<file path="config.mk">
export PLATFORM = asap7
export DESIGN_NAME = taito_comm_mailbox_flat
export DESIGN_NICKNAME = d
export VERILOG_FILES = /design/src/rtl/taito_comm_pkg.sv /design/src/rtl/taito_comm_mailbox_if.sv /design/src/rtl/comm_port_index.sv /design/src/rtl/taito_comm_mailbox.sv /design/src/flat_wrapper.sv
export SDC_FILE = /design/constraint.sdc
export NUM_CORES = 1
export LEC_CHECK = 0
export BUFFER_PORTS_ARGS = -buffer_cell BUFx2_ASAP7_75t_R
export CAP_MARGIN = 20
export CORE_MARGIN = 1
export CORE_UTILIZATION = 27
export CORNER = BC
export CTS_CLUSTER_DIAMETER = 15
export DETAILED_ROUTE_END_ITERATION = 12
export GPL_TIMING_DRIVEN = 1
export REMOVE_ABC_BUFFERS = 1
export SYNTH_ARGS = -nofsm -noshare
export SYNTH_HDL_FRONTEND = slang
export SYNTH_SLANG_ARGS = --single-unit
export TNS_END_PERCENT = 30
</file>
<file path="constraint.sdc">
# times in ps, capacitances in fF
create_clock -name CLK -period 180 [get_ports CLK]
set_clock_uncertainty 20 [all_clocks]
set_input_delay 27 -clock CLK [delete_from_list [all_inputs] [get_ports CLK]]
set_output_delay 27 -clock CLK [all_outputs]
set_load 10 [all_outputs]
</file>
<file path="src/rtl/taito_comm_pkg.sv">
// Shared index-decode helpers and control-register bit positions for the CPU mailbox.
// Pure declarations; no logic, no latency, no backpressure.
package taito_comm_pkg;

    // Bit 0 of the data word carries every control flag
    localparam int CTRL_SRST_BIT  = 0;
    localparam int CTRL_IRQEN_BIT = 0;
    localparam int CTRL_AMP_BIT   = 0;
    localparam int CTRL_NMIEN_BIT = 0;

    function automatic int calc_iw(input int slots);
        return $clog2(slots + 2);
    endfunction

    function automatic int idx_status(input int slots);
        return slots;
    endfunction

    function automatic int idx_ctrl(input int slots);
        return slots + 1;
    endfunction

endpackage

</file>
<file path="src/rtl/taito_comm_mailbox_if.sv">
// CPU-side bus of the mailbox: per-side address bit, read/write strobes and data.
// Strobes are single-cycle; no backpressure, read data returns one cycle later.
interface taito_comm_mailbox_if #(
    parameter int DW = 4
);
    logic          M_A0;
    logic          M_RD;
    logic          M_WR;
    logic [DW-1:0] M_DIN;
    logic [DW-1:0] M_DOUT;
    logic          S_A0;
    logic          S_RD;
    logic          S_WR;
    logic [DW-1:0] S_DIN;
    logic [DW-1:0] S_DOUT;

    modport master (
        output M_A0, M_RD, M_WR, M_DIN, S_A0, S_RD, S_WR, S_DIN,
        input  M_DOUT, S_DOUT
    );

    modport slave (
        input  M_A0, M_RD, M_WR, M_DIN, S_A0, S_RD, S_WR, S_DIN,
        output M_DOUT, S_DOUT
    );
endinterface

</file>
<file path="src/rtl/comm_port_index.sv">
// Per-side auto-incrementing index register plus register-map decode.
// Decode is combinational from the current index; index updates next cycle; no backpressure.
module comm_port_index
    import taito_comm_pkg::*;
#(
    parameter int SLOTS = 4,
    parameter int IW    = calc_iw(SLOTS)
) (
    input  logic                       clk,
    input  logic                       clr,
    input  logic                       a0,
    input  logic                       rd,
    input  logic                       wr,
    input  logic [IW-1:0]              din_idx,
    output logic [IW-1:0]              idx,
    output logic [$clog2(SLOTS)-1:0]   slot,
    output logic                       idx_rd,
    output logic                       slot_rd,
    output logic                       slot_wr,
    output logic                       status_rd,
    output logic                       status_wr,
    output logic                       ctrl_rd,
    output logic                       ctrl_wr
);
    logic [IW-1:0] idx_q, idx_d;
    logic          rd_eff;
    logic          in_slots;
    logic          at_status;
    logic          at_ctrl;

    // A simultaneous write shadows the read completely
    assign rd_eff    = rd & ~wr;
    assign in_slots  = (idx_q < IW'(SLOTS));
    assign at_status = (idx_q == IW'(idx_status(SLOTS)));
    assign at_ctrl   = (idx_q == IW'(idx_ctrl(SLOTS)));

    always_comb begin
        idx_rd    = ~a0 & rd_eff;
        slot_rd   = a0 & rd_eff & in_slots;
        slot_wr   = a0 & wr & in_slots;
        status_rd = a0 & rd_eff & at_status;
        status_wr = a0 & wr & at_status;
        ctrl_rd   = a0 & rd_eff & at_ctrl;
        ctrl_wr   = a0 & wr & at_ctrl;

        idx_d = idx_q;
        if (~a0 & wr) begin
            idx_d = din_idx;
        end else if (slot_rd | slot_wr) begin
            idx_d = (idx_q == IW'(SLOTS - 1)) ? '0 : idx_q + IW'(1);
        end
    end

    always_ff @(posedge clk or posedge clr) begin
        if (clr) begin
            idx_q <= '0;
        end else begin
            idx_q <= idx_d;
        end
    end

    assign idx  = idx_q;
    assign slot = idx_q[$clog2(SLOTS)-1:0];
endmodule

</file>
<file path="src/rtl/taito_comm_mailbox.sv">
// Two-way CPU mailbox: slot banks per direction, pair-full flags, control regs, IRQ/NMI/reset outputs.
// Reads return one cycle after RD, flag-driven outputs lag by one cycle; no backpressure.
module taito_comm_mailbox
    import taito_comm_pkg::*;
#(
    parameter int DW    = 4,
    parameter int SLOTS = 4,
    parameter int IW    = calc_iw(SLOTS)
) (
    input  logic                 CLK,
    input  logic                 RESET,
    taito_comm_mailbox_if.slave  bus,
    input  logic [1:0]           IN,
    output logic                 SLAVE_RST_N,
    output logic                 NMI_N,
    output logic                 M_IRQ,
    output logic                 AMP
);
    localparam int PAIRS = SLOTS / 2;
    localparam int SW    = $clog2(SLOTS);

    logic [IW-1:0] m_idx, s_idx;
    logic [SW-1:0] m_slot, s_slot;
    logic m_idx_rd, m_slot_rd, m_slot_wr, m_status_rd, m_status_wr, m_ctrl_rd, m_ctrl_wr;
    logic s_idx_rd, s_slot_rd, s_slot_wr, s_status_rd, s_status_wr, s_ctrl_rd, s_ctrl_wr;

    logic [DW-1:0]    m2s_q [SLOTS];
    logic [DW-1:0]    m2s_d [SLOTS];
    logic [DW-1:0]    s2m_q [SLOTS];
    logic [DW-1:0]    s2m_d [SLOTS];
    logic [PAIRS-1:0] m2s_full_q, m2s_full_d, s2m_full_q, s2m_full_d;
    logic             srst_q, srst_d, irq_en_q, irq_en_d;
    logic             amp_q, amp_d, nmi_en_q, nmi_en_d;
    logic [DW-1:0]    m_dout_q, m_dout_d, s_dout_q, s_dout_d;
    logic             nmi_n_q, nmi_n_d, m_irq_q, m_irq_d, slave_rst_n_q, slave_rst_n_d;
    logic             sdr;
    logic             m_rd_data, s_rd_data;
    logic [SLOTS-1:0] status;

    // srst_q holds the whole slave domain in reset for as long as it stays set
    assign sdr       = RESET | srst_q;
    assign m_rd_data = bus.M_A0 & bus.M_RD & ~bus.M_WR;
    assign s_rd_data = bus.S_A0 & bus.S_RD & ~bus.S_WR;
    assign status    = {s2m_full_q, m2s_full_q};

    comm_port_index #(.SLOTS(SLOTS), .IW(IW)) u_m_index (
        .clk(CLK), .clr(RESET), .a0(bus.M_A0), .rd(bus.M_RD), .wr(bus.M_WR),
        .din_idx(bus.M_DIN[IW-1:0]), .idx(m_idx), .slot(m_slot),
        .idx_rd(m_idx_rd), .slot_rd(m_slot_rd), .slot_wr(m_slot_wr),
        .status_rd(m_status_rd), .status_wr(m_status_wr),
        .ctrl_rd(m_ctrl_rd), .ctrl_wr(m_ctrl_wr)
    );

    comm_port_index #(.SLOTS(SLOTS), .IW(IW)) u_s_index (
        .clk(CLK), .clr(sdr), .a0(bus.S_A0), .rd(bus.S_RD), .wr(bus.S_WR),
        .din_idx(bus.S_DIN[IW-1:0]), .idx(s_idx), .slot(s_slot),
        .idx_rd(s_idx_rd), .slot_rd(s_slot_rd), .slot_wr(s_slot_wr),
        .status_rd(s_status_rd), .status_wr(s_status_wr),
        .ctrl_rd(s_ctrl_rd), .ctrl_wr(s_ctrl_wr)
    );

    always_comb begin
        m2s_d = m2s_q;
        s2m_d = s2m_q;
        if (m_slot_wr) m2s_d[m_slot] = bus.M_DIN;
        if (s_slot_wr) s2m_d[s_slot] = bus.S_DIN;

        // Clear first so a same-cycle set on the pair wins
        m2s_full_d = m2s_full_q;
        s2m_full_d = s2m_full_q;
        for (int k = 0; k < PAIRS; k++) begin
            if (s_slot_rd && s_slot == SW'(2 * k + 1)) m2s_full_d[k] = 1'b0;
            if (m_slot_wr && m_slot == SW'(2 * k + 1)) m2s_full_d[k] = 1'b1;
            if (m_slot_rd && m_slot == SW'(2 * k + 1)) s2m_full_d[k] = 1'b0;
            if (s_slot_wr && s_slot == SW'(2 * k + 1)) s2m_full_d[k] = 1'b1;
        end

        srst_d   = m_status_wr ? bus.M_DIN[CTRL_SRST_BIT]  : srst_q;
        irq_en_d = m_ctrl_wr   ? bus.M_DIN[CTRL_IRQEN_BIT] : irq_en_q;
        amp_d    = s_status_wr ? bus.S_DIN[CTRL_AMP_BIT]   : amp_q;
        nmi_en_d = s_ctrl_wr   ? bus.S_DIN[CTRL_NMIEN_BIT] : nmi_en_q;

        nmi_n_d       = ~(nmi_en_q & |m2s_full_q);
        m_irq_d       = irq_en_q & |s2m_full_q;
        slave_rst_n_d = ~srst_q;
    end

    always_comb begin
        m_dout_d = m_dout_q;
        if (m_idx_rd)         m_dout_d = DW'(m_idx);
        else if (m_slot_rd)   m_dout_d = s2m_q[m_slot];
        else if (m_status_rd) m_dout_d = DW'(status);
        else if (m_ctrl_rd)   m_dout_d = DW'(irq_en_q);
        else if (m_rd_data)   m_dout_d = '0;

        s_dout_d = s_dout_q;
        if (s_idx_rd)         s_dout_d = DW'(s_idx);
        else if (s_slot_rd)   s_dout_d = m2s_q[s_slot];
        else if (s_status_rd) s_dout_d = DW'(status);
        else if (s_ctrl_rd)   s_dout_d = DW'(IN);
        else if (s_rd_data)   s_dout_d = '0;
    end

    always_ff @(posedge CLK or posedge RESET) begin
        if (RESET) begin
            for (int k = 0; k < SLOTS; k++) begin
                m2s_q[k] <= '0;
                s2m_q[k] <= '0;
            end
            srst_q        <= 1'b0;
            irq_en_q      <= 1'b0;
            m_dout_q      <= '0;
            s_dout_q      <= '0;
            nmi_n_q       <= 1'b1;
            m_irq_q       <= 1'b0;
            slave_rst_n_q <= 1'b0;
        end else begin
            m2s_q         <= m2s_d;
            s2m_q         <= s2m_d;
            srst_q        <= srst_d;
            irq_en_q      <= irq_en_d;
            m_dout_q      <= m_dout_d;
            s_dout_q      <= s_dout_d;
            nmi_n_q       <= nmi_n_d;
            m_irq_q       <= m_irq_d;
            slave_rst_n_q <= slave_rst_n_d;
        end
    end

    always_ff @(posedge CLK or posedge sdr) begin
        if (sdr) begin
            m2s_full_q <= '0;
            s2m_full_q <= '0;
            amp_q      <= 1'b0;
            nmi_en_q   <= 1'b0;
        end else begin
            m2s_full_q <= m2s_full_d;
            s2m_full_q <= s2m_full_d;
            amp_q      <= amp_d;
            nmi_en_q   <= nmi_en_d;
        end
    end

    assign bus.M_DOUT  = m_dout_q;
    assign bus.S_DOUT  = s_dout_q;
    assign SLAVE_RST_N = slave_rst_n_q;
    assign NMI_N       = nmi_n_q;
    assign M_IRQ       = m_irq_q;
    assign AMP         = amp_q;
endmodule
</file>
<file path="src/flat_wrapper.sv">
// flat-port wrapper written by rule: the top's interface ports become plain ports
module taito_comm_mailbox_flat import taito_comm_pkg::*;
#(
    parameter int DW    = 4,
    parameter int SLOTS = 4,
    parameter int IW    = calc_iw(SLOTS)
)
  (CLK, RESET, IN, SLAVE_RST_N, NMI_N, M_IRQ, AMP, bus_M_A0, bus_M_RD, bus_M_WR, bus_M_DIN, bus_S_A0, bus_S_RD, bus_S_WR, bus_S_DIN, bus_M_DOUT, bus_S_DOUT);
  taito_comm_mailbox_if #(.DW(DW)) bus_i ();
  input  logic CLK;
  input  logic RESET;
  input  logic [1:0] IN;
  output logic SLAVE_RST_N;
  output logic NMI_N;
  output logic M_IRQ;
  output logic AMP;
  input wire logic [$bits(bus_i.M_A0)-1:0] bus_M_A0;
  input wire logic [$bits(bus_i.M_RD)-1:0] bus_M_RD;
  input wire logic [$bits(bus_i.M_WR)-1:0] bus_M_WR;
  input wire logic [$bits(bus_i.M_DIN)-1:0] bus_M_DIN;
  input wire logic [$bits(bus_i.S_A0)-1:0] bus_S_A0;
  input wire logic [$bits(bus_i.S_RD)-1:0] bus_S_RD;
  input wire logic [$bits(bus_i.S_WR)-1:0] bus_S_WR;
  input wire logic [$bits(bus_i.S_DIN)-1:0] bus_S_DIN;
  output wire logic [$bits(bus_i.M_DOUT)-1:0] bus_M_DOUT;
  output wire logic [$bits(bus_i.S_DOUT)-1:0] bus_S_DOUT;
  assign bus_i.M_A0 = bus_M_A0;
  assign bus_i.M_RD = bus_M_RD;
  assign bus_i.M_WR = bus_M_WR;
  assign bus_i.M_DIN = bus_M_DIN;
  assign bus_i.S_A0 = bus_S_A0;
  assign bus_i.S_RD = bus_S_RD;
  assign bus_i.S_WR = bus_S_WR;
  assign bus_i.S_DIN = bus_S_DIN;
  assign bus_M_DOUT = bus_i.M_DOUT;
  assign bus_S_DOUT = bus_i.S_DOUT;
  taito_comm_mailbox #(.DW(DW), .SLOTS(SLOTS), .IW(IW)) u_core (.CLK(CLK), .RESET(RESET), .bus(bus_i), .IN(IN), .SLAVE_RST_N(SLAVE_RST_N), .NMI_N(NMI_N), .M_IRQ(M_IRQ), .AMP(AMP));
endmodule
</file>
<file path="asap7_excerpts/config.mk">
# From asap7/config.mk (excerpt)
# The design's config.mk overrides what is set with ?=.
export DONT_USE_CELLS          = *x1p*_ASAP7* *xp*_ASAP7*
export DONT_USE_CELLS          += SDF* ICG*
export IO_PLACER_H             ?= M4
export IO_PLACER_V             ?= M5
export PLACE_DENSITY ?= 0.60
export MIN_ROUTING_LAYER       ?= M2
export MIN_CLK_ROUTING_LAYER   ?= M4
export MAX_ROUTING_LAYER       ?= M7
</file>
<file path="asap7_excerpts/tech.lef">
# From asap7/lef/asap7_tech_1x_201209.lef (excerpt)
LAYER M2
  TYPE ROUTING ;
  DIRECTION HORIZONTAL ;
  WIDTH 0.018 ;
  PITCH 0.045 0.036 ;
END M2
LAYER M3
  TYPE ROUTING ;
  DIRECTION VERTICAL ;
  PITCH 0.036 ;
  WIDTH 0.018 ;
END M3
LAYER M4
  TYPE ROUTING ;
  DIRECTION HORIZONTAL ;
  PITCH 0.048 ;
  WIDTH 0.024 ;
END M4
LAYER M5
  TYPE ROUTING ;
  DIRECTION VERTICAL ;
  PITCH 0.048 ;
  WIDTH 0.024 ;
END M5
LAYER M6
  TYPE ROUTING ;
  DIRECTION HORIZONTAL ;
  PITCH 0.064 ;
  WIDTH 0.032 ;
END M6
LAYER M7
  TYPE ROUTING ;
  DIRECTION VERTICAL ;
  PITCH 0.064 ;
  WIDTH 0.032 ;
  TYPE ROUTING ;
  DIRECTION VERTICAL ;
END M7
# From asap7/lef/asap7sc7p5t_28_R_1x_220121a.lef (excerpt)
SITE asap7sc7p5t
  CLASS CORE ;
  SIZE 0.054 BY 0.270 ;
END asap7sc7p5t
</file>
<file path="asap7_excerpts/setRC.tcl">
# From asap7/setRC.tcl (excerpt)
# kohm/um and fF/um, for estimates until the routed wires are extracted.
set_layer_rc -layer M2 -resistance 4.62311E-02 -capacitance 1.84542E-01
set_layer_rc -layer M3 -resistance 3.63251E-02 -capacitance 1.53955E-01
set_layer_rc -layer M4 -resistance 2.03083E-02 -capacitance 1.89434E-01
set_layer_rc -layer M5 -resistance 1.93005E-02 -capacitance 1.71593E-01
set_layer_rc -layer M6 -resistance 1.18619E-02 -capacitance 1.76146E-01
set_layer_rc -layer M7 -resistance 1.25311E-02 -capacitance 1.47030E-01
set_wire_rc -signal -resistance 3.23151E-02 -capacitance 1.73323E-01
set_wire_rc -clock -resistance 5.13971E-02 -capacitance 1.44549E-01
</file>
<file path="asap7_excerpts/cells.lib">
/* Parts of the Liberty data used for synthesis and timing (excerpt, values as in the source). It
   holds, for a selection of cell families, the type with the most instances after synthesis (run
   1). It also covers part of the worst setup path after layout (run 1). Delay tables are given for
   some arcs of that path. Of an arc's conditions, only those that set its delay on the path are
   kept. Units and nominal conditions, the same in each file, are given once. Everything else is
   left out. */
/* asap7/lib/NLDM/asap7sc7p5t_AO_RVT_FF_nldm_211120.lib.gz */
library (asap7sc7p5t_AO_RVT_FF_nldm_211120) {
  delay_model : table_lookup;
  capacitive_load_unit (1,ff);
  leakage_power_unit : "1pW";
  time_unit : "1ps";
  voltage_unit : "1V";
  nom_temperature : 0;
  nom_voltage : 0.77;
  operating_conditions (PVT_0P77V_0C) {
    process : 1;
    temperature : 0;
    voltage : 0.77;
  }
  lu_table_template (delay_template_7x7_x1) {
    variable_1 : input_net_transition;
    variable_2 : total_output_net_capacitance;
  }
  cell (AOI22x1_ASAP7_75t_R) {
    area : 0.1458;
    pin (Y) {
      direction : output;
      function : "(!A1 * !B1) + (!A1 * !B2) + (!A2 * !B1) + (!A2 * !B2)";
      max_capacitance : 46.08;
      timing () {
        related_pin : "B2";
        timing_sense : negative_unate;
        timing_type : combinational;
        when : "(!A1 * A2 * B1)";
        cell_rise (delay_template_7x7_x1) {
          index_1 ("5, 10, 20, 40, 80, 160, 320");
          index_2 ("0.72, 1.44, 2.88, 5.76, 11.52, 23.04, 46.08");
          values ( \
            "8.82353, 10.7459, 14.4873, 21.8617, 36.4921, 65.6626, 123.955", \
            "9.95373, 11.8858, 15.6784, 23.0771, 37.7495, 66.9297, 125.221", \
            "11.7373, 13.9748, 17.9978, 25.4459, 40.1544, 69.3536, 127.648", \
            "14.4837, 17.0654, 21.7489, 30.031, 44.9122, 74.0008, 132.465", \
            "18.3276, 21.637, 27.3023, 37.181, 53.9483, 83.8949, 142.051", \
            "24.0341, 28.1543, 35.3987, 47.7558, 67.9723, 101.755, 161.793", \
            "32.2592, 37.8004, 47.3151, 62.8638, 88.1545, 128.761, 198.078" \
          );
        }
      }
    }
    pin (A1) {
      direction : input;
      capacitance : 1.19891;
      rise_capacitance : 1.19891;
      fall_capacitance : 1.18192;
    }
    pin (A2) {
      direction : input;
      capacitance : 1.33496;
      rise_capacitance : 1.33496;
      fall_capacitance : 1.33453;
    }
    pin (B1) {
      direction : input;
      capacitance : 1.10319;
      rise_capacitance : 1.10246;
      fall_capacitance : 1.10319;
    }
    pin (B2) {
      direction : input;
      capacitance : 1.24856;
      rise_capacitance : 1.23395;
      fall_capacitance : 1.24856;
    }
  }
}
/* asap7/lib/NLDM/asap7sc7p5t_INVBUF_RVT_FF_nldm_220122.lib.gz */
library (asap7sc7p5t_INVBUF_RVT_FF_nldm_211120) {
  cell (INVx1_ASAP7_75t_R) {
    area : 0.04374;
    leakage_power () {
      value : 32.6162;
    }
    pin (Y) {
      direction : output;
      function : "!A";
      max_capacitance : 46.08;
    }
    pin (A) {
      direction : input;
      capacitance : 0.683716;
      rise_capacitance : 0.683678;
      fall_capacitance : 0.683716;
    }
  }
}
/* asap7/lib/NLDM/asap7sc7p5t_OA_RVT_FF_nldm_211120.lib.gz */
library (asap7sc7p5t_OA_RVT_FF_nldm_211120) {
  cell (OA21x2_ASAP7_75t_R) {
    area : 0.10206;
    leakage_power () {
      value : 118.393;
    }
    pin (Y) {
      direction : output;
      function : "(A1 * B) + (A2 * B)";
      max_capacitance : 92.16;
    }
    pin (A1) {
      direction : input;
      capacitance : 0.618357;
      rise_capacitance : 0.61012;
      fall_capacitance : 0.618357;
    }
    pin (A2) {
      direction : input;
      capacitance : 0.64849;
      rise_capacitance : 0.64849;
      fall_capacitance : 0.648421;
    }
    pin (B) {
      direction : input;
      capacitance : 0.636321;
      rise_capacitance : 0.636321;
      fall_capacitance : 0.629252;
    }
  }
}
/* asap7/lib/NLDM/asap7sc7p5t_SIMPLE_RVT_FF_nldm_211120.lib.gz */
library (asap7sc7p5t_SIMPLE_RVT_FF_nldm_250407) {
  lu_table_template (delay_template_7x7) {
    variable_1 : input_net_transition;
    variable_2 : total_output_net_capacitance;
  }
  cell (NAND2x1_ASAP7_75t_R) {
    area : 0.08748;
    cell_leakage_power : 73.0228;
    leakage_power () {
      value : 73.0228;
    }
    pin (Y) {
      direction : output;
      function : "(!A) + (!B)";
      max_capacitance : 46.08;
    }
    pin (A) {
      direction : input;
      capacitance : 1.07898;
      rise_capacitance : 1.07898;
      fall_capacitance : 1.04531;
    }
    pin (B) {
      direction : input;
      capacitance : 1.08055;
      rise_capacitance : 1.07894;
      fall_capacitance : 1.08055;
    }
  }
  cell (NAND2x2_ASAP7_75t_R) {
    area : 0.1458;
    pin (Y) {
      direction : output;
      function : "(!A) + (!B)";
      max_capacitance : 92.16;
      timing () {
        related_pin : "A";
        timing_sense : negative_unate;
        timing_type : combinational;
        cell_fall (delay_template_7x7) {
          index_1 ("5, 10, 20, 40, 80, 160, 320");
          index_2 ("1.44, 2.88, 5.76, 11.52, 23.04, 46.08, 92.16");
          values ( \
            "5.64315, 7.15703, 10.1113, 15.9659, 27.6464, 50.9501, 97.5674", \
            "6.47203, 8.15721, 11.1602, 17.0432, 28.7303, 52.0622, 98.6618", \
            "7.55502, 9.50071, 12.9205, 19.0294, 30.757, 54.0853, 100.771", \
            "8.84472, 11.3247, 15.4334, 22.4071, 34.7201, 58.1157, 104.785", \
            "9.82737, 13.1816, 18.6241, 27.1977, 41.3642, 66.0782, 112.858", \
            "9.48937, 14.1898, 21.6248, 33.0977, 50.7967, 79.3096, 128.75", \
            "6.15772, 12.6646, 22.8923, 38.6075, 62.0056, 97.6461, 154.945" \
          );
        }
      }
    }
    pin (A) {
      direction : input;
      capacitance : 2.09909;
      rise_capacitance : 2.09909;
      fall_capacitance : 2.03619;
    }
    pin (B) {
      direction : input;
      capacitance : 2.22176;
      rise_capacitance : 2.21795;
      fall_capacitance : 2.22176;
    }
  }
}
/* asap7/lib/NLDM/asap7sc7p5t_SEQ_RVT_FF_nldm_220123.lib */
library (asap7sc7p5t_SEQ_RVT_FF_nldm_220123) {
  lu_table_template (delay_template_7x7) {
    variable_1 : input_net_transition;
    variable_2 : total_output_net_capacitance;
  }
  cell (DFFASRHQNx1_ASAP7_75t_R) {
    area : 0.37908;
    leakage_power () {
      value : 190.671;
    }
    pin (QN) {
      direction : output;
      function : "IQN";
      max_capacitance : 46.08;
      timing () {
        related_pin : "CLK";
        timing_sense : non_unate;
        timing_type : rising_edge;
        cell_rise (delay_template_7x7) {
          index_1 ("5, 10, 20, 40, 80, 160, 320");
          index_2 ("0.72, 1.44, 2.88, 5.76, 11.52, 23.04, 46.08");
          values ( \
            "36.9439, 40.4758, 46.3054, 55.9834, 72.4464, 103.23, 163.707", \
            "38.459, 42.001, 47.8334, 57.5094, 74.0094, 104.727, 165.441", \
            "41.1668, 44.7092, 50.5411, 60.2201, 76.7139, 107.432, 168.159", \
            "45.1073, 48.6359, 54.4694, 64.1477, 80.6348, 111.372, 172.001", \
            "50.24, 53.786, 59.6159, 69.2883, 85.7843, 116.456, 177.253", \
            "56.9003, 60.432, 66.263, 75.9417, 92.3965, 123.158, 183.723", \
            "64.9872, 68.507, 74.3301, 83.9773, 100.474, 131.281, 191.669" \
          );
        }
      }
    }
    pin (CLK) {
      direction : input;
      capacitance : 0.503152;
      rise_capacitance : 0.503152;
      fall_capacitance : 0.502958;
    }
    pin (D) {
      direction : input;
      capacitance : 0.623429;
      rise_capacitance : 0.623429;
      fall_capacitance : 0.620511;
    }
    pin (RESETN) {
      direction : input;
      capacitance : 0.802909;
      rise_capacitance : 0.802909;
      fall_capacitance : 0.800303;
    }
    pin (SETN) {
      direction : input;
      capacitance : 1.16446;
      rise_capacitance : 1.16211;
      fall_capacitance : 1.16446;
    }
    ff (IQN,IQNN) {
      clear : "!SETN";
      clocked_on : "CLK";
      next_state : "!D";
      preset : "!RESETN";
    }
  }
}
</file>
Use of the excerpt's cells after synthesis (run 1)
{"cell": "NAND2x1", "n": 61, "total_area_um2": 5.336}
{"cell": "DFFASRHQNx1", "n": 57, "total_area_um2": 21.608}
{"cell": "OA21x2", "n": 38, "total_area_um2": 3.878}
{"cell": "INVx1", "n": 37, "total_area_um2": 1.618}
{"cell": "AOI22x1", "n": 6, "total_area_um2": 0.875}
{"cell": "types not in the excerpt (29)", "n": 125, "total_area_um2": 13.151}
{"cell": "total", "n": 324, "total_area_um2": 46.466}

Cell delays on the worst setup path of the routed design (run 1)
Extracted parasitics: loads include the wires, and delays are computed at the effective capacitance, not at the whole load.
{"block": "layout_path_start", "kind": "register to register", "launch_clk_at_ps": 44.8}
{"cell": "DFFASRHQNx1", "pins": "CLK->QN", "edges": "rise->rise", "input_wire_delay_ps": 0.0, "in_slew_ps": 14.7, "fanout": 3, "load_fF": 2.20, "arc_delay_ps": 46.3}
{"cell": "BUFx3", "pins": "A->Y", "edges": "rise->rise", "input_wire_delay_ps": 0.1, "in_slew_ps": 23.4, "fanout": 5, "load_fF": 4.92, "arc_delay_ps": 20.1}
{"cell": "NAND2x2", "pins": "A->Y", "edges": "rise->fall", "input_wire_delay_ps": 0.3, "in_slew_ps": 13.6, "fanout": 2, "load_fF": 1.37, "arc_delay_ps": 6.8}
{"cell": "OR5x1", "pins": "D->Y", "edges": "fall->fall", "input_wire_delay_ps": 0.1, "in_slew_ps": 7.8, "fanout": 3, "load_fF": 2.01, "arc_delay_ps": 36.6}
{"cell": "OA211x2", "pins": "A2->Y", "edges": "fall->fall", "input_wire_delay_ps": 0.2, "in_slew_ps": 18.7, "fanout": 1, "load_fF": 1.50, "arc_delay_ps": 26.3}
{"cell": "AOI22x1", "pins": "B2->Y", "edges": "fall->rise", "input_wire_delay_ps": 0.2, "in_slew_ps": 11.3, "fanout": 1, "load_fF": 0.82, "arc_delay_ps": 10.4}
{"block": "layout_capture", "arrival_time_ps": 192.1, "required_ps": 191.5, "path_slack_ps": -0.6}

==> flow_summary_export.csv, run 1 <==
group,metric,value,unit
run_status,status,"finished, violations left",
run_status,violations,"setup timing",
floorplanning,rows,48,
floorplanning,core_area,169.4,um2
finish,drive_above_1_share,41.76,%
worst_setup_path,cp.required,191,ps
finish,synthToLayoutAreaGrowth,28.40,%
clocking,cts-htree-levels,3,
floorplanning,chipWidth,15.12,um
timing,fmax,5536,MHz
finish,fillCellCount,838,
routing,route.detailed.wl_per_inst,1.726,um
timing,hold_viol,0,
worst_setup_path,worstPathArrival,192,ps
floorplanning,io_pins,30,
global_route,grt_usage,5.469,%
floorplanning,die_y,15.12,um
timing,hold_ws,1.766,ps
routing,drt-vias-per-instance,6.055,
global_route,grt_overflow,0,
synth,syn_inst,324,
placed_design,gp_congestion,0.5449,
placed_design,dpl_worst_slack,-0.9663,ps
routing,num_vias,3409,
routing,drt_iter0_markers,84,
finish,layout_commonest_cell,"NAND2x1",
routing,finalWirelength,972,um
finish,stdcell_area,59.66,um2
global_route,grt_pass1_vias,3235,
run,drv_cap,0,
placed_design,portBuffers,29,
min_path,hold_path.class,"in -> async",
synth,yosysWarnings,1,
timing,fin_crit_sh,100.4,%
power_and_ir_drop,ir_worst_vdd,7.876,mV
clocking,cts_tree,"done",
synth,synthFlopType,"DFFASRHQNx1",
worst_setup_path,critPathCaptureType,"flip-flop",
finish,final_nets,480,
power_and_ir_drop,powerDensity,41380,mW/mm2
finish,num_antenna_cells,0,
clocking,clock-root-buffer,"BUFx4",
clocking,cts_buffers,9,
routing,ant_nets,0,
worst_setup_path,crit_type,"reg -> reg",
global_route,grt_pass1_wl,1578,um
synth,synth_area_leader_cell,"DFFASRHQNx1",
clocking,clk_latency,46,ps
worst_setup_path,crit_fanout,5,
synth,netlist_area,46.47,um2
clocking,clockBufferDepth,2,
clocking,clkSinkCount,57,
finish,layout_common_cells,"NAND2x1, DFFASRHQNx1, TIEHIx1",
worst_setup_path,start_kind,"flip-flop",
timing,setup_viol,2,
synth,async_reset_ff_share,100.0,%
synth,yosysUniqueCellTypes,34,
timing,slew_headroom,81.39,%
timing,worstMarginPinSlew,59.56,ps
placed_design,dpl_cell_area,54.62,um2
routing,route.detailed.drc,0,
timing,rsz0062_at_grt,"yes",
power_and_ir_drop,leakage,0.03078,uW
synth,syn_avg_cell_area,0.1434,um2
timing,setup_ws,-0.6475,ps
synth,synth_top_area_share,46.50,%
synth,ys_seq_area_share,46.50,%
clocking,clk_pin_slew,15,ps
global_route,grt_max_degree,27,
floorplanning,initial_core_util,27.44,%
timing,slew_violations,0,
floorplanning,dieArea,228.6,um2
synth,ys_ff_latch,57,
timing,period_needed,180.6,ps
synth,synth_area_leaders,"DFFASRHQNx1, NAND2x1, OA21x2, OA211x2, INVx1",
routing,drt_pass1_iterations,3,
placed_design,dpl.hpwl,732.9,um
power breakdown:
group | switching, uW | leakage [uW] | internal (uW)
registers | 177 | 0.00688 | 770
clock network | 185 | 0.00186 | 298
logic | 507 | 0.0220 | 531
cells by family after synthesis:
family	share of synthesized area, %
buffers and inverters	9.602
flip-flops	46.50
AND/OR/NAND/NOR	20.40
AO/OA/AOI/OAI	23.41
other	0.09413
flip-flops by register name (all words and copies together) (netlist names):
signal                flops
u_core.srst_q             1
u_core.s2m_q             16
u_core.nmi_en_q           1
u_core.u_s_index.idx      3
u_core.s2m_full_q         2
u_core.NMI_N              1
u_core.u_m_index.idx      3
u_core.AMP                1
u_core.SLAVE_RST_N        1
u_core.bus.S_DOUT         4
u_core.irq_en_q           1
u_core.m2s_full_q         2
u_core.m2s_q             16
u_core.M_IRQ              1
u_core.bus.M_DOUT         4
synth_stat cells (2+ instances only):
master and n:
NAND2x1 61, DFFASRHQNx1 57, OA21x2 38, INVx1 37, OA211x2 24, AO21x1 12, BUFx3 12, OAI21x1 12
OR3x1 9, AOI22x1 6, OR2x2 6, AND2x2 5, AND3x1 5, OR4x1 5, AND4x1 4, BUFx4f 4
OR5x1 4, BUFx6f 3, INVx2 3, AOI21x1 2, BUFx2 2
per-layer routing:
layer	vias to the layer above	GRT usage [%]	wire length (um)
M1	1311	-	-
M2	1918	12.12	376
M3	143	11.12	508
M4	37	1.507	59
M5	0	1.839	27
M6	0	0	0
M7	-	0	0
path summary, 6_finish.rpt:
| kind | startpoint | end | slack [ps] | cells after the start |
|---|---|---|---|---|
| min in group CLK | IN[1] | u_core.bus.S_DOUT[1]$_DFFE_PP0P_ | 3 | 5 |
| max in group asynchronous | u_core.srst_q$_DFFE_PP0P_ | u_core.u_s_index.idx[1]$_DFFE_PP0P_ | 97 | 1 |
| worst max register to register | u_core.u_s_index.idx[1]$_DFFE_PP0P_ | u_core.bus.S_DOUT[3]$_DFFE_PP0P_ | -0.6 | 5 |
| worst max-delay path | u_core.u_s_index.idx[1]$_DFFE_PP0P_ | u_core.bus.S_DOUT[3]$_DFFE_PP0P_ | -0.6 | 5 |
| worst min-delay path | RESET | u_core.NMI_N$_DFF_PP1_ | 2 | 5 |
| worst min register to register | u_core.srst_q$_DFFE_PP0P_ | u_core.SLAVE_RST_N$_DFF_PP0_ | 15 | 0 |
area by class of cell:
class,count,area (um2),share of cell area (%)
clock inverters,2,0.1604,0.2688
clock buffers,14,2.027,3.397
flip-flops and latches,57,21.61,36.22
inverters,43,2.100,3.519
repair buffers,93,7.888,13.22
multi-input cells,201,20.59,34.51
tie cells,57,2.493,4.179
well taps,96,2.799,4.692
critical path, stage by stage, from the launching register on:
cell         delay (ps)
DFFASRHQNx1          46
BUFx3                20
NAND2x2               7
OR5x1                37
OA211x2              26
AOI22x1              10
metrics by stage:
stage                     util (%)  setup TNS [ps]  cells  total power [uW]
final                        35.23          -1.049    563              2469
after global routing         35.23          -17.85    563              2552
after CTS                    34.87          -3.256    561              2449
after detailed placement     32.25          -1.781    515              1950
after global placement       32.25         -0.3838    515              1944
after floorplan                  -           -1320    358              1719
repair_timing:
| item | in CTS | in global routing |
|---|---|---|
| pin swaps | 1 | 3 |
| setup buffers | 1 | 1 |
| setup endpoints to repair | 4 | 25 |
| cloned | 0 | 1 |
| endpoints found under the hold margin | 105 | 0 |
| hold buffers | 29 | 0 |
| gates resized for setup | 0 | 15 |
Note: power is estimated with default switching activity, not from simulation.
==> run 2: changes to the inputs <==
Settings changed: CELL_PAD_IN_SITES_DETAIL_PLACEMENT set to 1, CELL_PAD_IN_SITES_GLOBAL_PLACEMENT set to 1, PLACE_DENSITY_LB_ADDON set to 0.1.
==> run 2 against run 1 <==
The flow now finishes without violations. Non-clock buffer count fell by 3. Maximum frequency increased by 1.2%. Sequential share of layout area grew 0.26 points. Register-to-register slack better by 2 ps. Largest cell class unchanged. Wire length grew 15%. Cell count fell by 0.53%. Largest power group unchanged.
==> flow_summary_export.csv, run 2 (synthesis gave the netlist of run 1 again) <==
group,metric,value,unit
run_status,status,"complete, no violations",
power_and_ir_drop,powerDensity,40480,mW/mm2
timing,slew_violations,0,
worst_setup_path,crit_fanout,10,
timing,fmax,5599,MHz
global_route,grt_pass1_wl,1776,um
timing,period_needed,178.6,ps
worst_setup_path,critPathCaptureType,"flip-flop",
finish,synthToLayoutAreaGrowth,27.49,%
routing,route.detailed.drc,0,
placed_design,gp_congestion,0.5332,
timing,worstMarginPinSlew,50.40,ps
power_and_ir_drop,p_total,2398,uW
floorplanning,io_pins,30,
finish,final_nets,477,
clocking,clockBufferDepth,2,
floorplanning,chipWidth,15.12,um
worst_setup_path,crit_family,"compound AO/OA/AOI/OAI gates",
worst_setup_path,cp.required,202,ps
floorplanning,die_y,15.12,um
timing,rsz0062_at_grt,"yes",
finish,num_antenna_cells,0,
run,drv_cap,0,
finish,layout_common_cells,"NAND2x1, DFFASRHQNx1, TIEHIx1",
floorplanning,initial_core_util,27.44,%
global_route,grt_overflow,0,
clocking,cts-htree-levels,3,
global_route,grt_max_degree,30,
clocking,clock-root-buffer,"BUFx4",
timing,hold_viol,0,
timing,setup_viol,0,
routing,finalWirelength,1115,um
routing,num_vias,3396,
worst_setup_path,start_kind,"flip-flop",
min_path,hold_path.class,"in -> reg",
timing,fin_crit_sh,99.22,%
clocking,clk_pin_slew,14,ps
floorplanning,rows,48,
power_and_ir_drop,ir_worst_vdd,5.467,mV
clocking,cts_tree,"done",
routing,drt_iter0_markers,85,
clocking,cts_buffers,9,
global_route,grt_pass1_vias,3372,
routing,drt-vias-per-instance,6.064,
routing,ant_nets,0,
timing,slew_headroom,84.25,%
clocking,clk_latency,46,ps
placed_design,dpl.hpwl,813.7,um
worst_setup_path,cp_num_buf_inv,2,
finish,drive_above_1_share,41.81,%
clocking,clkSinkCount,57,
placed_design,dp.cells,512,
worst_setup_path,cp_common_cell,"OA211x2",
floorplanning,core_area,169.4,um2
worst_setup_path,worstPathArrival,200,ps
worst_setup_path,cpMaxStageDelayCell,"DFFASRHQNx1",
finish,layout.cells.non_filler,560,
placed_design,portBuffers,29,
worst_setup_path,crit_type,"reg -> reg",
finish,top_regs,"u_core.m2s_q x16, u_core.s2m_q x16",
routing,route.detailed.wl_per_inst,1.991,um
global_route,grt_usage,6.350,%
worst_setup_path,critical_path.max_stage_delay,49,ps
finish,layout_commonest_cell,"NAND2x1",
power_and_ir_drop,leakage,0.03041,uW
routing,drt_pass1_iterations,4,
worst_setup_path,cp_cell_sequence,"BUFx6f, BUFx3, OA211x2, OA211x2, OA22x2",
floorplanning,dieArea,228.6,um2
-- run 2: final timing paths --
check,cells after the start,slack (ps),startpoint,to
setup / recovery,5,1,u_core.u_m_index.idx[1]$_DFFE_PP0P_,u_core.bus.M_DOUT[2]$_DFFE_PP0P_
hold / removal,4,3,bus_M_DIN[2],u_core.u_m_index.idx[2]$_DFFE_PP0P_
setup reg to reg,5,1,u_core.u_m_index.idx[1]$_DFFE_PP0P_,u_core.bus.M_DOUT[2]$_DFFE_PP0P_
hold reg to reg,0,17,u_core.srst_q$_DFFE_PP0P_,u_core.SLAVE_RST_N$_DFF_PP0_
max in group asynchronous,6,85,RESET,u_core.nmi_en_q$_DFFE_PP0P_
min in group asynchronous,5,9,RESET,u_core.NMI_N$_DFF_PP1_
-- run 2: tightest hold or removal path, cell delays in order --
cell and delay (ps):
BUFx2 10, BUFx2 13, OR3x1 18, OA21x2 12
-- run 2: timing repair --
action / CTS / global route
endpoints found under the hold margin: 56 / 0
resized for setup: 2 / 16
hold buffers: 29 / 0
pin swaps: 0 / 2
setup buffers: 1 / 2
endpoints found under the setup margin: 3 / 28
-- run 2: layout make-up --
cell class                 count  area [um2]
clock buffer                  15       1.779
clock inverter                 1     0.07290
fill                        1018       110.1
inverter                      43       2.114
multi-input combinational    201       20.56
sequential                    57       21.61
tap                           96       2.799
tie                           57       2.493
timing repair buffer          90       7.815
-- run 2: routing by layer --
metal / wire, um / vias up / share of wire, % / track usage, %
M1: - / 1305 / - / -
M2: 488 / 1978 / 44 / 14.48
M3: 552 / 79 / 50 / 12.75
M4: 43 / 34 / 3.9 / 1.473
M5: 31 / 0 / 2.8 / 2.200
M6: 0 / 0 / 0 / 0
M7: 0 / - / 0 / 0
-- run 2: metrics by stage --
| step | instance area, um2 | worst slack (ps) | hold slack [ps] | util, % | setup TNS [ps] |
|---|---|---|---|---|---|
| finish | 59.24 | 1.409 | 2.668 | 34.98 | 0 |
| detailed placement | 54.59 | -0.2321 | 19.09 | 32.23 | -0.4635 |
| CTS | 58.68 | -0.3284 | 0.06834 | 34.65 | -0.3284 |
| global placement | 54.59 | 1.022 | 18.76 | 32.23 | 0 |
| floorplan | 46.55 | -47.30 | 11.26 | - | -1320 |
| global route | 59.24 | -2.985 | 0.3494 | 34.98 | -15.32 |
-- run 2: report_power, final --
part	internal (uW)	switching (uW)	total, uW	leakage (uW)
Sequential	770	184	953	0.00688
Combinational	521	501	1020	0.0221
Clock	242	180	422	0.00147
Total	1530	865	2400	0.0304
==> run 3: changes to the inputs <==
Settings changed: BUFFER_PORTS_ARGS -buffer_cell BUFx2_ASAP7_75t_R to unset, DONT_BUFFER_PORTS set to 1.
==> run 3 against run 2 <==
The flow now finishes with violations (setup timing). Total power fell by 0.47%. Core utilization fell by 0.46 points. Sequential share of layout area increased by 0.48 points. Wire length increased by 0.27%. Cell count down 1.4%. Critical path type unchanged. Largest power group unchanged.
==> flow_summary_export.csv, run 3 (synthesis gave the netlist of run 1 again) <==
group,metric,value,unit
global_route,grt_pass1_vias,3200,
worst_setup_path,crit_path_end,"u_core.bus.S_DOUT[1]$_DFFE_PP0P_",
routing,route.detailed.wl_per_inst,2.025,um
placed_design,portBuffers,0,
worst_setup_path,worstPathArrival,193,ps
finish,synthToLayoutAreaGrowth,25.82,%
global_route,use_m3,12.57,%
timing,period_needed,182.3,ps
finish,layout_commonest_cell,"NAND2x1",
worst_setup_path,rrSetupSlack,-2,ps
clocking,clk_latency,46,ps
worst_setup_path,worstRegToRegCells,4,
power_and_ir_drop,leakage,0.02997,uW
clocking,clkSinkCount,57,
worst_setup_path,critPathLaunch,"u_core.u_s_index.idx[2]$_DFFE_PP0P_",
global_route,m2_usage,14.12,%
placed_design,gp_congestion,0.5246,
floorplanning,core_area,169.4,um2
finish,final_nets,470,
finish,num_antenna_cells,0,
timing,slew_violations,0,
timing,worstMarginPinSlew,71.03,ps
timing,slew_headroom,77.80,%
finish,layout_common_cells,"NAND2x1, DFFASRHQNx1, TIEHIx1",
routing,finalWirelength,1118,um
min_path,hold_path.class,"in -> reg",
power_and_ir_drop,ir_worst_vdd,6.106,mV
floorplanning,rows,48,
global_route,grtUsagem4,1.334,%
run_status,violations,"setup timing",
timing,fin_crit_sh,101.3,%
floorplanning,io_pins,30,
routing,ant_nets,0,
routing,route.detailed.drc,0,
routing,drt_iter0_markers,42,
clocking,cts_buffers,9,
finish,drive_above_1_share,40.79,%
clocking,clock-root-buffer,"BUFx4",
clocking,clockBufferDepth,2,
floorplanning,die_y,15.12,um
timing,hold_viol,0,
global_route,grt_overflow,0,
finish,top_regs,"u_core.m2s_q x16, u_core.s2m_q x16",
timing,setup_ws,-2.268,ps
power_and_ir_drop,powerDensity,40820,mW/mm2
global_route,grt_max_degree,31,
clocking,cts-htree-levels,3,
clocking,cts_tree,"done",
routing,drt_pass1_iterations,3,
timing,setup_viol,3,
timing,fmax,5486,MHz
timing,tns,-4.354,ps
timing,hold_ws,2.109,ps
finish,final_core_util,34.52,%
worst_setup_path,crit_fanout,6,
clocking,clk_pin_slew,16,ps
floorplanning,initial_core_util,27.44,%
worst_setup_path,reg2reg_from,"u_core.u_s_index.idx[2]$_DFFE_PP0P_",
placed_design,dpl_worst_slack,-1.047,ps
global_route,grt_pass1_wl,1736,um
run,drv_cap,0,
worst_setup_path,cp.required,191,ps
global_route,grt_usage,6.212,%
run_status,status,"finished, violations left",
worst_setup_path,critPathCaptureType,"flip-flop",
routing,drt-vias-per-instance,6.105,
global_route,busiest_layer,"M2",
worst_setup_path,crit_type,"reg -> reg",
worst_setup_path,start_kind,"flip-flop",
timing,rsz0062_at_grt,"yes",
routing,num_vias,3370,
worst_setup_path,r2r-end,"u_core.bus.S_DOUT[1]$_DFFE_PP0P_",
placed_design,dpl.hpwl,804.5,um
floorplanning,dieArea,228.6,um2
floorplanning,chipWidth,15.12,um
## run 3: cell count changes in the layout (fill, tap and decap cells not counted), moves of 2 or more
| cell | previous run | this run |
|---|---|---|
| BUFx2 | 55 | 50 |
| BUFx3 | 26 | 24 |
| BUFx6f | 12 | 9 |
| INVx1 | 36 | 33 |
| INVx2 | 4 | 7 |
| OR3x1 | 6 | 9 |
| OR3x2 | 3 | 0 |
## run 3: how the worst min path moves through the flow
stage / startpoint / to / slack, ps / depth (start not counted)
after floorplan: u_core.srst_q$_DFFE_PP0P_ / u_core.SLAVE_RST_N$_DFF_PP0_ / 11 / 0
after detailed placement: RESET / u_core.s2m_q[2]$_DFFE_PP0P_ / 8 / 1
final: bus_M_DIN[3] / u_core.m2s_q[15]$_DFFE_PP0P_ / 2 / 4
after global placement: RESET / u_core.s2m_q[2]$_DFFE_PP0P_ / 8 / 1
after CTS: bus_S_RD / u_core.u_s_index.idx[1]$_DFFE_PP0P_ / 0.8 / 5
after global routing: bus_M_DIN[3] / u_core.m2s_q[15]$_DFFE_PP0P_ / 0.3 / 4
## run 3: power by group
part           leakage, uW  internal [uW]  switching [uW]
Combinational       0.0216            505             500
Sequential         0.00688            770             183
Clock              0.00154            252             177
## run 3: area by class of cell
class                      count  area, um2
timing repair buffer          83      7.100
clock buffer                  14      1.808
tie                           57      2.493
multi-input combinational    201      20.43
clock inverter                 1    0.07290
tap                           96      2.799
fill                        1011      110.9
inverter                      43      2.158
sequential                    57      21.61
## run 3: layer usage
| metal | routed length, um | share of wire, % | vias to the layer above |
|---|---|---|---|
| M1 | - | - | 1290 |
| M2 | 483 | 43 | 1950 |
| M3 | 561 | 50 | 98 |
| M4 | 41 | 3.7 | 32 |
| M5 | 31 | 2.8 | 0 |
| M6 | 0 | 0 | 0 |
| M7 | 0 | 0 | - |
## run 3: critical path, cell delays in order (launching register included)
cell and delay [ps]:
DFFASRHQNx1 57, BUFx6f 22, OR5x1 31, OA211x2 27, AOI22x1 11
## run 3: per-stage QoR
step | cell area, um2 | cells | power [uW]
finish | 58.47 | 552 | 2387
global route | 58.47 | 552 | 2479
CTS | 57.75 | 545 | 2385
detailed placement | 52.15 | 480 | 1907
global placement | 52.15 | 480 | 1905
floorplan | 46.55 | 358 | 1719
## run 3: repair_timing
| action | 4_1_cts | 5_1_grt |
|---|---|---|
| hold endpoints to repair | 80 | 1 |
| setup buffers | 2 | 6 |
| hold buffers | 48 | 1 |
| resized for setup | 2 | 5 |
| pin swaps | 2 | 4 |
| setup endpoints to repair | 8 | 36 |
